[config.mk]
export PLATFORM = asap7
export DESIGN_NAME = game_state_ctrl
export DESIGN_NICKNAME = d
export VERILOG_FILES = /design/src/rtl/game_state_ctrl.sv
export SDC_FILE = /design/constraint.sdc
export NUM_CORES = 1
export LEC_CHECK = 0
export BUFFER_PORTS_ARGS = -buffer_cell BUFx2_ASAP7_75t_R
export CAP_MARGIN = 40
export CORE_ASPECT_RATIO = 1.75
export CORE_MARGIN = 0.5
export CORE_UTILIZATION = 60
export CORNER = BC
export DETAILED_ROUTE_END_ITERATION = 10
export GPL_TIMING_DRIVEN = 1
export PLACE_DENSITY = 0.8
export RECOVER_POWER = 25
export SLEW_MARGIN = 20
export SYNTH_ARGS = -nofsm -noshare
export SYNTH_HDL_FRONTEND = slang
export SYNTH_SLANG_ARGS = --single-unit
[constraint.sdc]
# times in ps, capacitances in fF
create_clock -name clk -period 255 [get_ports clk]
set_input_delay 25.5 -clock clk [delete_from_list [all_inputs] [get_ports clk]]
set_output_delay 25.5 -clock clk [all_outputs]
set_load 1 [all_outputs]
[src/rtl/game_state_ctrl.sv]
// -----------------------------------------------------------------------------
// game_state_ctrl
//   Match sequencer for the Quidditch VGA game. Runs the IDLE -> START ->
//   PLAYING -> OVER life cycle. It counts the match clock in frames from the
//   VGA refresh tick. A match ends on timeout or on a score-logic end event.
//   In OVER it blinks the game-over overlay and enforces a minimum display
//   time before a restart is accepted.
//
// Ports
//   clk            system/pixel clock (single domain)
//   reset          synchronous, active-high reset
//   refr_tick      one-cycle pulse per frame (start of vertical retrace)
//   btn_start      debounced start button level; only rising edges are used
//   end_game       one-cycle end-of-match pulse from the score logic
//   playing_reg    high while a match is running
//   gameover_show  game-over overlay enable, frame-stable while blinking
//   clear_scores   one-cycle pulse that zeroes the score counters
//   time_left      seconds remaining in the match
// -----------------------------------------------------------------------------
module game_state_ctrl #(
   parameter int unsigned GAME_SECONDS   = 60,
   parameter int unsigned FRAMES_PER_SEC = 60,
   parameter int unsigned BLINK_FRAMES   = 30,
   parameter int unsigned HOLD_FRAMES    = 120
) (
   input  logic       clk,
   input  logic       reset,
   input  logic       refr_tick,
   input  logic       btn_start,
   input  logic       end_game,
   output logic       playing_reg,
   output logic       gameover_show,
   output logic       clear_scores,
   output logic [6:0] time_left
);

   typedef enum logic [1:0] {IDLE, START, PLAYING, OVER} state_t;

   localparam logic [6:0] GAME_TIME  = 7'(GAME_SECONDS);
   localparam logic [5:0] FRAME_LAST = 6'(FRAMES_PER_SEC - 1);
   localparam logic [7:0] BLINK_LAST = 8'(BLINK_FRAMES - 1);
   localparam logic [7:0] HOLD_MAX   = 8'(HOLD_FRAMES);

   state_t     state;
   logic       btn_d;
   logic [5:0] frame_cnt;
   logic [7:0] hold_cnt;
   logic [7:0] blink_cnt;
   logic       blink_ph;
   logic       start_rise;

   assign start_rise = btn_start & ~btn_d;

   always_ff @(posedge clk) begin
      // NOTE: all state uses non-blocking assignments so every register in
      // this block sees the values from before the edge, whatever the order.
      //
      // btn_d keeps tracking the button while reset is held. This way a button
      // that is already down when reset is released does not count as a fresh
      // press. The button must be released and pressed again to start.
      btn_d <= btn_start;

      if (reset) begin
         state         <= IDLE;
         playing_reg   <= 1'b0;
         gameover_show <= 1'b0;
         clear_scores  <= 1'b0;
         time_left     <= GAME_TIME;
         frame_cnt     <= '0;
         hold_cnt      <= '0;
         blink_cnt     <= '0;
         blink_ph      <= 1'b0;
      end else begin
         // clear_scores is a pulse. It is only raised on the edge that enters START.
         clear_scores <= 1'b0;

         unique case (state)
            IDLE: begin
               if (start_rise) begin
                  state        <= START;
                  clear_scores <= 1'b1;
               end
            end

            START: begin
               time_left   <= GAME_TIME;
               frame_cnt   <= '0;
               playing_reg <= 1'b1;
               state       <= PLAYING;
            end

            PLAYING: begin
               // end_game wins over a coincident tick, so the clock freezes as-is.
               if (end_game) begin
                  state         <= OVER;
                  playing_reg   <= 1'b0;
                  gameover_show <= 1'b1;
                  blink_ph      <= 1'b1;
                  hold_cnt      <= '0;
                  blink_cnt     <= '0;
               end else if (refr_tick) begin
                  if (frame_cnt == FRAME_LAST) begin
                     frame_cnt <= '0;
                     time_left <= time_left - 7'd1;
                     // The last second ends here, so time_left never wraps below 0.
                     if (time_left == 7'd1) begin
                        state         <= OVER;
                        playing_reg   <= 1'b0;
                        gameover_show <= 1'b1;
                        blink_ph      <= 1'b1;
                        hold_cnt      <= '0;
                        blink_cnt     <= '0;
                     end
                  end else begin
                     frame_cnt <= frame_cnt + 6'd1;
                  end
               end
            end

            OVER: begin
               if (refr_tick) begin
                  if (hold_cnt != HOLD_MAX) hold_cnt <= hold_cnt + 8'd1;
                  // The overlay only changes on a frame tick, so it never tears mid-frame.
                  if (blink_cnt == BLINK_LAST) begin
                     blink_cnt     <= '0;
                     blink_ph      <= ~blink_ph;
                     gameover_show <= ~blink_ph;
                  end else begin
                     blink_cnt <= blink_cnt + 8'd1;
                  end
               end
               // A restart needs a fresh press after the minimum display time.
               // This assignment is last, so it overrides a blink update on the same edge.
               if (start_rise && hold_cnt == HOLD_MAX) begin
                  state         <= START;
                  clear_scores  <= 1'b1;
                  gameover_show <= 1'b0;
               end
            end

            default: state <= IDLE;
         endcase
      end
   end

endmodule

==> results.md, run 1 <==
* **result of the run** finished clean
* **number of nets with antenna violations after routing** 0
* **clock sink count** 36
* **synthesis-to-layout area growth** 10.9%
* **vias after detailed routing** 2043
* **Critical Path Source Type** flop
* **number of max-capacitance violations reported** 0
* **TritonCTS clock tree** done
* **routed length on M2** 162 µm
* **die width** 6.29 µm
* **total die area** 64.4 µm²
* **startpoint of the worst hold path** btn_start
* **post-synthesis register bit count** 36
* **Cells after Synth** 235
* **clock transition at the register clock pins on the worst setup and hold paths after CTS** 24 ps
* **fraction of registers with async set/reset** 0
* **Min-Delay Path Class** in -> reg
* **number of filler instances in the final layout** 295
* **Antenna Cells** 0
* **Post-Place Cell Area** 31.8 µm²
* **number of global-route vias before repair** 1952
* **total non-filler cell area in the finished layout** 32.5 µm²
* **number of library cell types mapped by synthesis** 36
* **clock latency on the worst-skew pair** 38 ps
* **number of vias per cell after detailed routing** 6.36
* **Yosys warnings** 1
* **fmax** 4750 MHz
* **end-of-flow core utilization** 0.676
* **DP HPWL** 372 µm
* **weighted congestion reported at the end of routability-driven placement** 0.551
* **pin slew with the least headroom to its limit** 81.5 ps
* **standard cell core area** 48.1 µm²
* **Seq pwr share** 0.569
* **number of rows in the core area** 34
* **height of the die** 10.2 µm
* **fraction of layout cells with a size suffix above 1** 0.296
* **data arrival time of the worst path** 242 ps
* **effective utilization at floorplan** 0.610
* **area occupied by registers** 10.5 µm²
* **final number of max-transition violations** 0
* **clock root buffer** BUFx2
* **residual DRC count** 0
* **commonest cells after routing, fill and taps aside** DFFHQNx1 (36), INVx1 (31), BUFx2 (21)
* **number of cells in the finished layout apart from fillers** 321
* **Synth Net Count** 240
* **clock buffer depth** 2
* **final WL** 489 µm
* **crit end category** flop
* **count of boundary I/O pins** 15
* **endpoint required time on the critical path** 286 ps
* **worst slew slack as a fraction of its limit** 0.745
* **post-synthesis instance area** 29.3 µm²
* **multi-input combinational cell area** 16.6 µm²
* **clock network fraction of total power** 0.290
* **number of port buffers** 14
* **post-route fraction of the period consumed by the critical path** 0.826
* **first-pass GRT wire length** 828 µm
* **final count of negative-setup-slack endpoints** 0
* **number of nets in the final layout** 258
* **proportion of synthesized chip area in sequential cells** 0.358
* **Worst Skew** 3.30 ps
* **Sum Neg Setup Slack** 0 ps
* **maximum resistive drop on vdd** 4.18 mV
* **most common cell after layout, fill and taps aside** DFFHQNx1
* **Worst R2R Setup Slack** 44 ps
* **primary flip-flop cell chosen by synthesis mapping** DFFHQNx1
* **Final Hold Fails** 0
* **Switching Power** 0.106 mW
* **H-tree levels** 2
* **largest registers** blink_cnt (8), hold_cnt (8), time_left (7)
* **setup repair after global routing missed its margin** no
* **total global routing track utilization** 0.0999
* **Cell Count Post-Placement** 312
* **fin crit period** 211 ps
* **power density over cell area** 12200 mW/mm²
* **WL per Instance** 1.52 µm
* **number of CTS-inserted buffers** 5
* **type of the setup path with the least slack** reg -> reg
* **WL M4** 28 µm
* **Leak Pwr** 19.9 nW
* **largest fanout on the critical path** 8
* **Power Internal** 0.290 mW
* **M3 routed wirelength** 285 µm
* **average instance area after synthesis** 0.125 µm²
* **number of DRC violations after detailed-routing iteration 0** 37
* **Critical path origin** time_left[2]
* **largest net degree at the start of global routing** 19
* **switching share of total power** 0.268
* **drt first pass iters** 2
* **global route overflow** 0
* **Combinational Power Share** 0.141
* **Reg-to-Reg Start** time_left[2]
cell families after synthesis:
kind of cell / count (synthesis) / share of synthesized area
AO/OA/AOI/OAI: 62 / 0.236
XOR/XNOR: 5 / 0.0288
buffers and inverters: 40 / 0.0760
flip-flops: 36 / 0.358
AND/OR/NAND/NOR: 92 / 0.301
final timing paths:
check	end	cells after the start
worst max-delay path	blink_ph	6
worst min-delay path	clear_scores	3
worst max register to register	blink_ph	6
worst min register to register	clear_scores	1
worst max-delay path, stage by stage, from the launching register on:
cell and delay [ps]:
DFFHQNx1 53, AND4x1 32, AND5x2 32, AO22x2 28
AND2x2 23, AND3x1 18, OA21x2 16
Yosys cell counts, types with 2 or more instances:
library cell / instances / area share
OR2x2: 10 / 0.030
OR4x1: 9 / 0.031
OR3x1: 13 / 0.039
INVx1: 31 / 0.046
XNOR2x1: 3 / 0.018
NOR2x1: 14 / 0.042
OAI21x1: 10 / 0.040
AND3x1: 14 / 0.042
OA21x2: 8 / 0.028
NAND2x1: 7 / 0.021
BUFx2: 4 / 0.0099
AOI21x1: 7 / 0.028
DFFHQNx1: 36 / 0.36
XNOR2x2: 2 / 0.011
AND5x1: 2 / 0.0080
AO221x1: 2 / 0.0099
OA211x2: 10 / 0.040
AO21x1: 20 / 0.060
AND2x2: 11 / 0.033
AND4x1: 5 / 0.017
AOI211x1: 2 / 0.012
through the flow:
step | total power [mW] | setup WS, ps | hold slack (ps)
floorplan | 0.283 | 49.4 | 16.3
global placement | 0.289 | 45.1 | 30.4
detailed placement | 0.289 | 41.4 | 30.6
CTS | 0.398 | 43.8 | 11.4
global route | 0.406 | 38.8 | 9.90
finish | 0.396 | 44.4 | 10.8
power groups by stage:
stage | Sequential [mW] | Clock (mW) | Combinational (mW)
2_1_floorplan | 0.232 | 0 | 0.0507
3_3_place_gp | 0.234 | 0 | 0.0551
3_5_place_dp | 0.234 | 0 | 0.0552
4_1_cts | 0.225 | 0.117 | 0.0562
5_1_grt | 0.226 | 0.122 | 0.0587
6_report | 0.225 | 0.115 | 0.0561
cell type report:
type	count	area share
Sequential cell	36	0.323
Timing Repair Buffer	19	0.0439
Clock buffer	7	0.0184
Tap cell	68	0.0610
Inverter	32	0.0435
Multi-Input combinational cell	159	0.511
layer usage:
layer	vias up	global-route usage	part of all wire
M1	847	-	-
M2	1093	0.180	0.33
M3	86	0.243	0.58
M4	17	0.0196	0.057
M5	0	0.0346	0.027
M6	0	0	0
M7	-	0	0
timing repair:
action | in CTS | in global routing
hold endpoints to repair | 2 | 0
setup buffers | 0 | 0
hold buffers | 2 | 0
resized for setup | 0 | 0
No activity file was read; power rests on OpenSTA's default activity.
==> run 2: changes to the inputs <==
Settings changed: ABC_AREA set to 1, CORE_UTILIZATION 60 to 55, PLACE_DENSITY 0.8 to 0.77.
Clock period 255 ps to 180 ps, I/O delays scaled along.
==> run 2 against run 1 <==
  * Clock power is 93% higher
  * Final cell count is 45% higher
  * Worst hold slack worse by 2.8 ps
  * Synthesized cell count is 37% higher
  * Global-route usage is 0.17 points higher
  * Setup slack worse by 40 ps
  * Synthesized area is 29% higher
==> results.md, run 2 <==
* **post-synthesis instance area** 37.8 µm²
* **Critical Path Source Type** flop
* **Buf+Inv Stages, Crit Path** 2
* **WL per Instance** 1.36 µm
* **primary flip-flop cell chosen by synthesis mapping** DFFHQNx1
* **post-synthesis register bit count** 36
* **number of filler instances in the final layout** 413
* **data arrival time of the worst path** 209 ps
* **Min-Delay Path Class** in -> reg
* **most common cell after layout, fill and taps aside** NAND2x1
* **worst slew slack as a fraction of its limit** 0.792
* **Worst Skew** 3.11 ps
* **TritonCTS clock tree** done
* **number of max-capacitance violations reported** 0
* **number of port buffers** 14
* **height of the die** 12.0 µm
* **most frequently used cell type in the post-synthesis netlist** NAND2x1
* **number of vias per cell after detailed routing** 5.51
* **clock sink count** 36
* **Cell Chain, Critical Path** INVx4, NOR2x2, NAND2x2, OAI21x1, NAND2x2, INVx4, AO21x1, AOI21x1
* **number of global-route vias before repair** 2597
* **post-synthesis adder-cell area fraction** 0
* **XOR/XNOR Fraction of Synth Area** 0.0340
* **first-pass GRT wire length** 1.08 mm
* **standard cell core area** 67.1 µm²
* **Total Power Consumption** 1.03 mW
* **post-synthesis cell type with the largest combined area** DFFHQNx1
* **Sum Neg Setup Slack** 0 ps
* **number of rows in the core area** 40
* **global route overflow** 0
* **main combinational cell family by area after synthesis** simple AND/OR/NAND/NOR gates
* **fmax** 5690 MHz
* **slowest CP cell** DFFHQNx2
* **largest registers** blink_cnt (8), hold_cnt (8), time_left (7)
* **number of DRC violations after detailed-routing iteration 0** 28
* **fraction of registers with async set/reset** 0
* **result of the run** finished clean
* **Antenna Cells** 0
* **cells taking the most area after synthesis** DFFHQNx1 (28%), NAND2x1 (13%), AOI21x1 (9.3%), OAI21x1 (8.0%), NOR2x1 (7.6%)
* **drt first pass iters** 4
* **DP HPWL** 503 µm
* **fin crit period** 176 ps
* **list of most frequent post-synthesis cells** NAND2x1 (58), INVx1 (50), DFFHQNx1 (36), NOR2x1 (33), AOI21x1 (30)
* **Cell Count Post-Placement** 448
* **effective utilization at floorplan** 0.563
* **Leak Pwr** 30.9 nW
* **Post-Route Hold Slack** 8.00 ps
* **max incr delay on CP** 49 ps
* **proportion of synthesized chip area in sequential cells** 0.278
* **clock latency on the worst-skew pair** 43 ps
* **post-route fraction of the period consumed by the critical path** 0.976
* **average instance area after synthesis** 0.117 µm²
* **crit end category** flop
* **residual DRC count** 0
* **weighted congestion reported at the end of routability-driven placement** 0.525
* **final number of max-transition violations** 0
* **total global routing track utilization** 0.102
* **Synth Net Count** 328
* **compound-gate portion of the synthesized area** 0.211
* **die width** 7.27 µm
* **setup repair after global routing missed its margin** yes
* **synthesis-to-layout area growth** 22.0%
* **H-tree levels** 2
* **total die area** 86.9 µm²
* **largest fanout on the critical path** 6
* **Final Hold Fails** 0
* **Yosys warnings** 1
* **clock buffer depth** 2
* **number of nets in the final layout** 391
* **final count of negative-setup-slack endpoints** 0
* **maximum resistive drop on vdd** 6.13 mV
* **fraction of layout cells with a size suffix above 1** 0.313
* **largest net degree at the start of global routing** 19
* **number of cells in the finished layout apart from fillers** 467
* **pin slew with the least headroom to its limit** 66.5 ps
* **power density over cell area** 22200 mW/mm²
* **number of nets with antenna violations after routing** 0
* **endpoint required time on the critical path** 214 ps
* **vias after detailed routing** 2573
* **end-of-flow core utilization** 0.688
* **number of library cell types mapped by synthesis** 25
* **clock root buffer** BUFx4
* **clock transition at the register clock pins on the worst setup and hold paths after CTS** 18 ps
* **type of the setup path with the least slack** reg -> reg
* **Cells after Synth** 323
* **number of CTS-inserted buffers** 5
* **count of boundary I/O pins** 15
* **fraction of the mapped netlist area in simple logic gates** 0.393
* **final WL** 636 µm
* **commonest cells after routing, fill and taps aside** NAND2x1 (57), INVx1 (48), BUFx3 (42)
* **cell family with most CP delay** flip-flops
* **fraction of post-synthesis cell area in the top cell type by area** 0.278
run 2: changes by cell type after synthesis, sizes merged, moves of 11 or more:
cell   before  now
AO21       20    9
NAND3       1   13
OAI21      10   26
OR3        13    1
NOR2       15   38
AOI21       7   30
INV        32   54
NAND2       8   63
run 2: cell type report:
cell class,count,area (µm²),area share
inverter,54,2.52,0.0547
clock buffer,7,0.816,0.0177
timing repair buffer,63,5.50,0.119
multi-input combinational,226,24.3,0.528
clock inverter,1,0.0729,0.00158
sequential,36,10.5,0.228
tap,80,2.33,0.0506
run 2: per-layer routing:
layer | track usage | vias up | routed length [µm]
M1 | - | 1134 | -
M2 | 0.177 | 1359 | 197
M3 | 0.254 | 64 | 399
M4 | 0.0200 | 16 | 26
M5 | 0.0334 | 0 | 12
M6 | 0 | 0 | 0
M7 | 0 | - | 0
run 2: stage by stage:
step / area (µm²) / worst slack, ps
floorplan: 38.0 / -13.9
global placement: 44.0 / 4.48
detailed placement: 44.0 / 2.28
CTS: 45.1 / 1.30
global route: 46.1 / -1.24
finish: 46.1 / 4.37
run 2: cells by family (layout without fill, tap and decap cells):
family | Yosys count | in the layout
simple gates | 146 | 147
compound gates | 71 | 71
buf+inv | 62 | 125
flops | 36 | 36
xor+xnor | 8 | 8
run 2: worst paths after layout:
| path | to | depth (start not counted) | slack, ps | startpoint |
|---|---|---|---|---|
| max | time_left[1] | 8 | 4 | state[0] |
| min | blink_cnt[1] | 4 | 8 | reset |
| max reg2reg | time_left[1] | 8 | 4 | state[0] |
| min reg2reg | playing_reg | 3 | 44 | playing_reg |
run 2: timing repair:
action | in CTS | in global routing
hold buffers | 3 | 0
setup endpoints to repair | 0 | 15
setup buffers | 0 | 7
hold endpoints to repair | 1 | 0
gates resized for setup | 0 | 7
run 2: report_power, final:
group          switching [mW]  leakage, nW  total (mW)  internal (mW)
logic                   0.254         24.3       0.434          0.180
registers              0.0203         5.85       0.369          0.349
clock network           0.108        0.701       0.222          0.114
total                   0.382         30.9        1.03          0.643
run 2: worst register-to-register path: stages, from the launching register on:
cell and delay, ps:
DFFHQNx2 49, INVx4 15, NOR2x2 15, NAND2x2 11, OAI21x1 14, NAND2x2 22
INVx4 13, AO21x1 20, AOI21x1 9
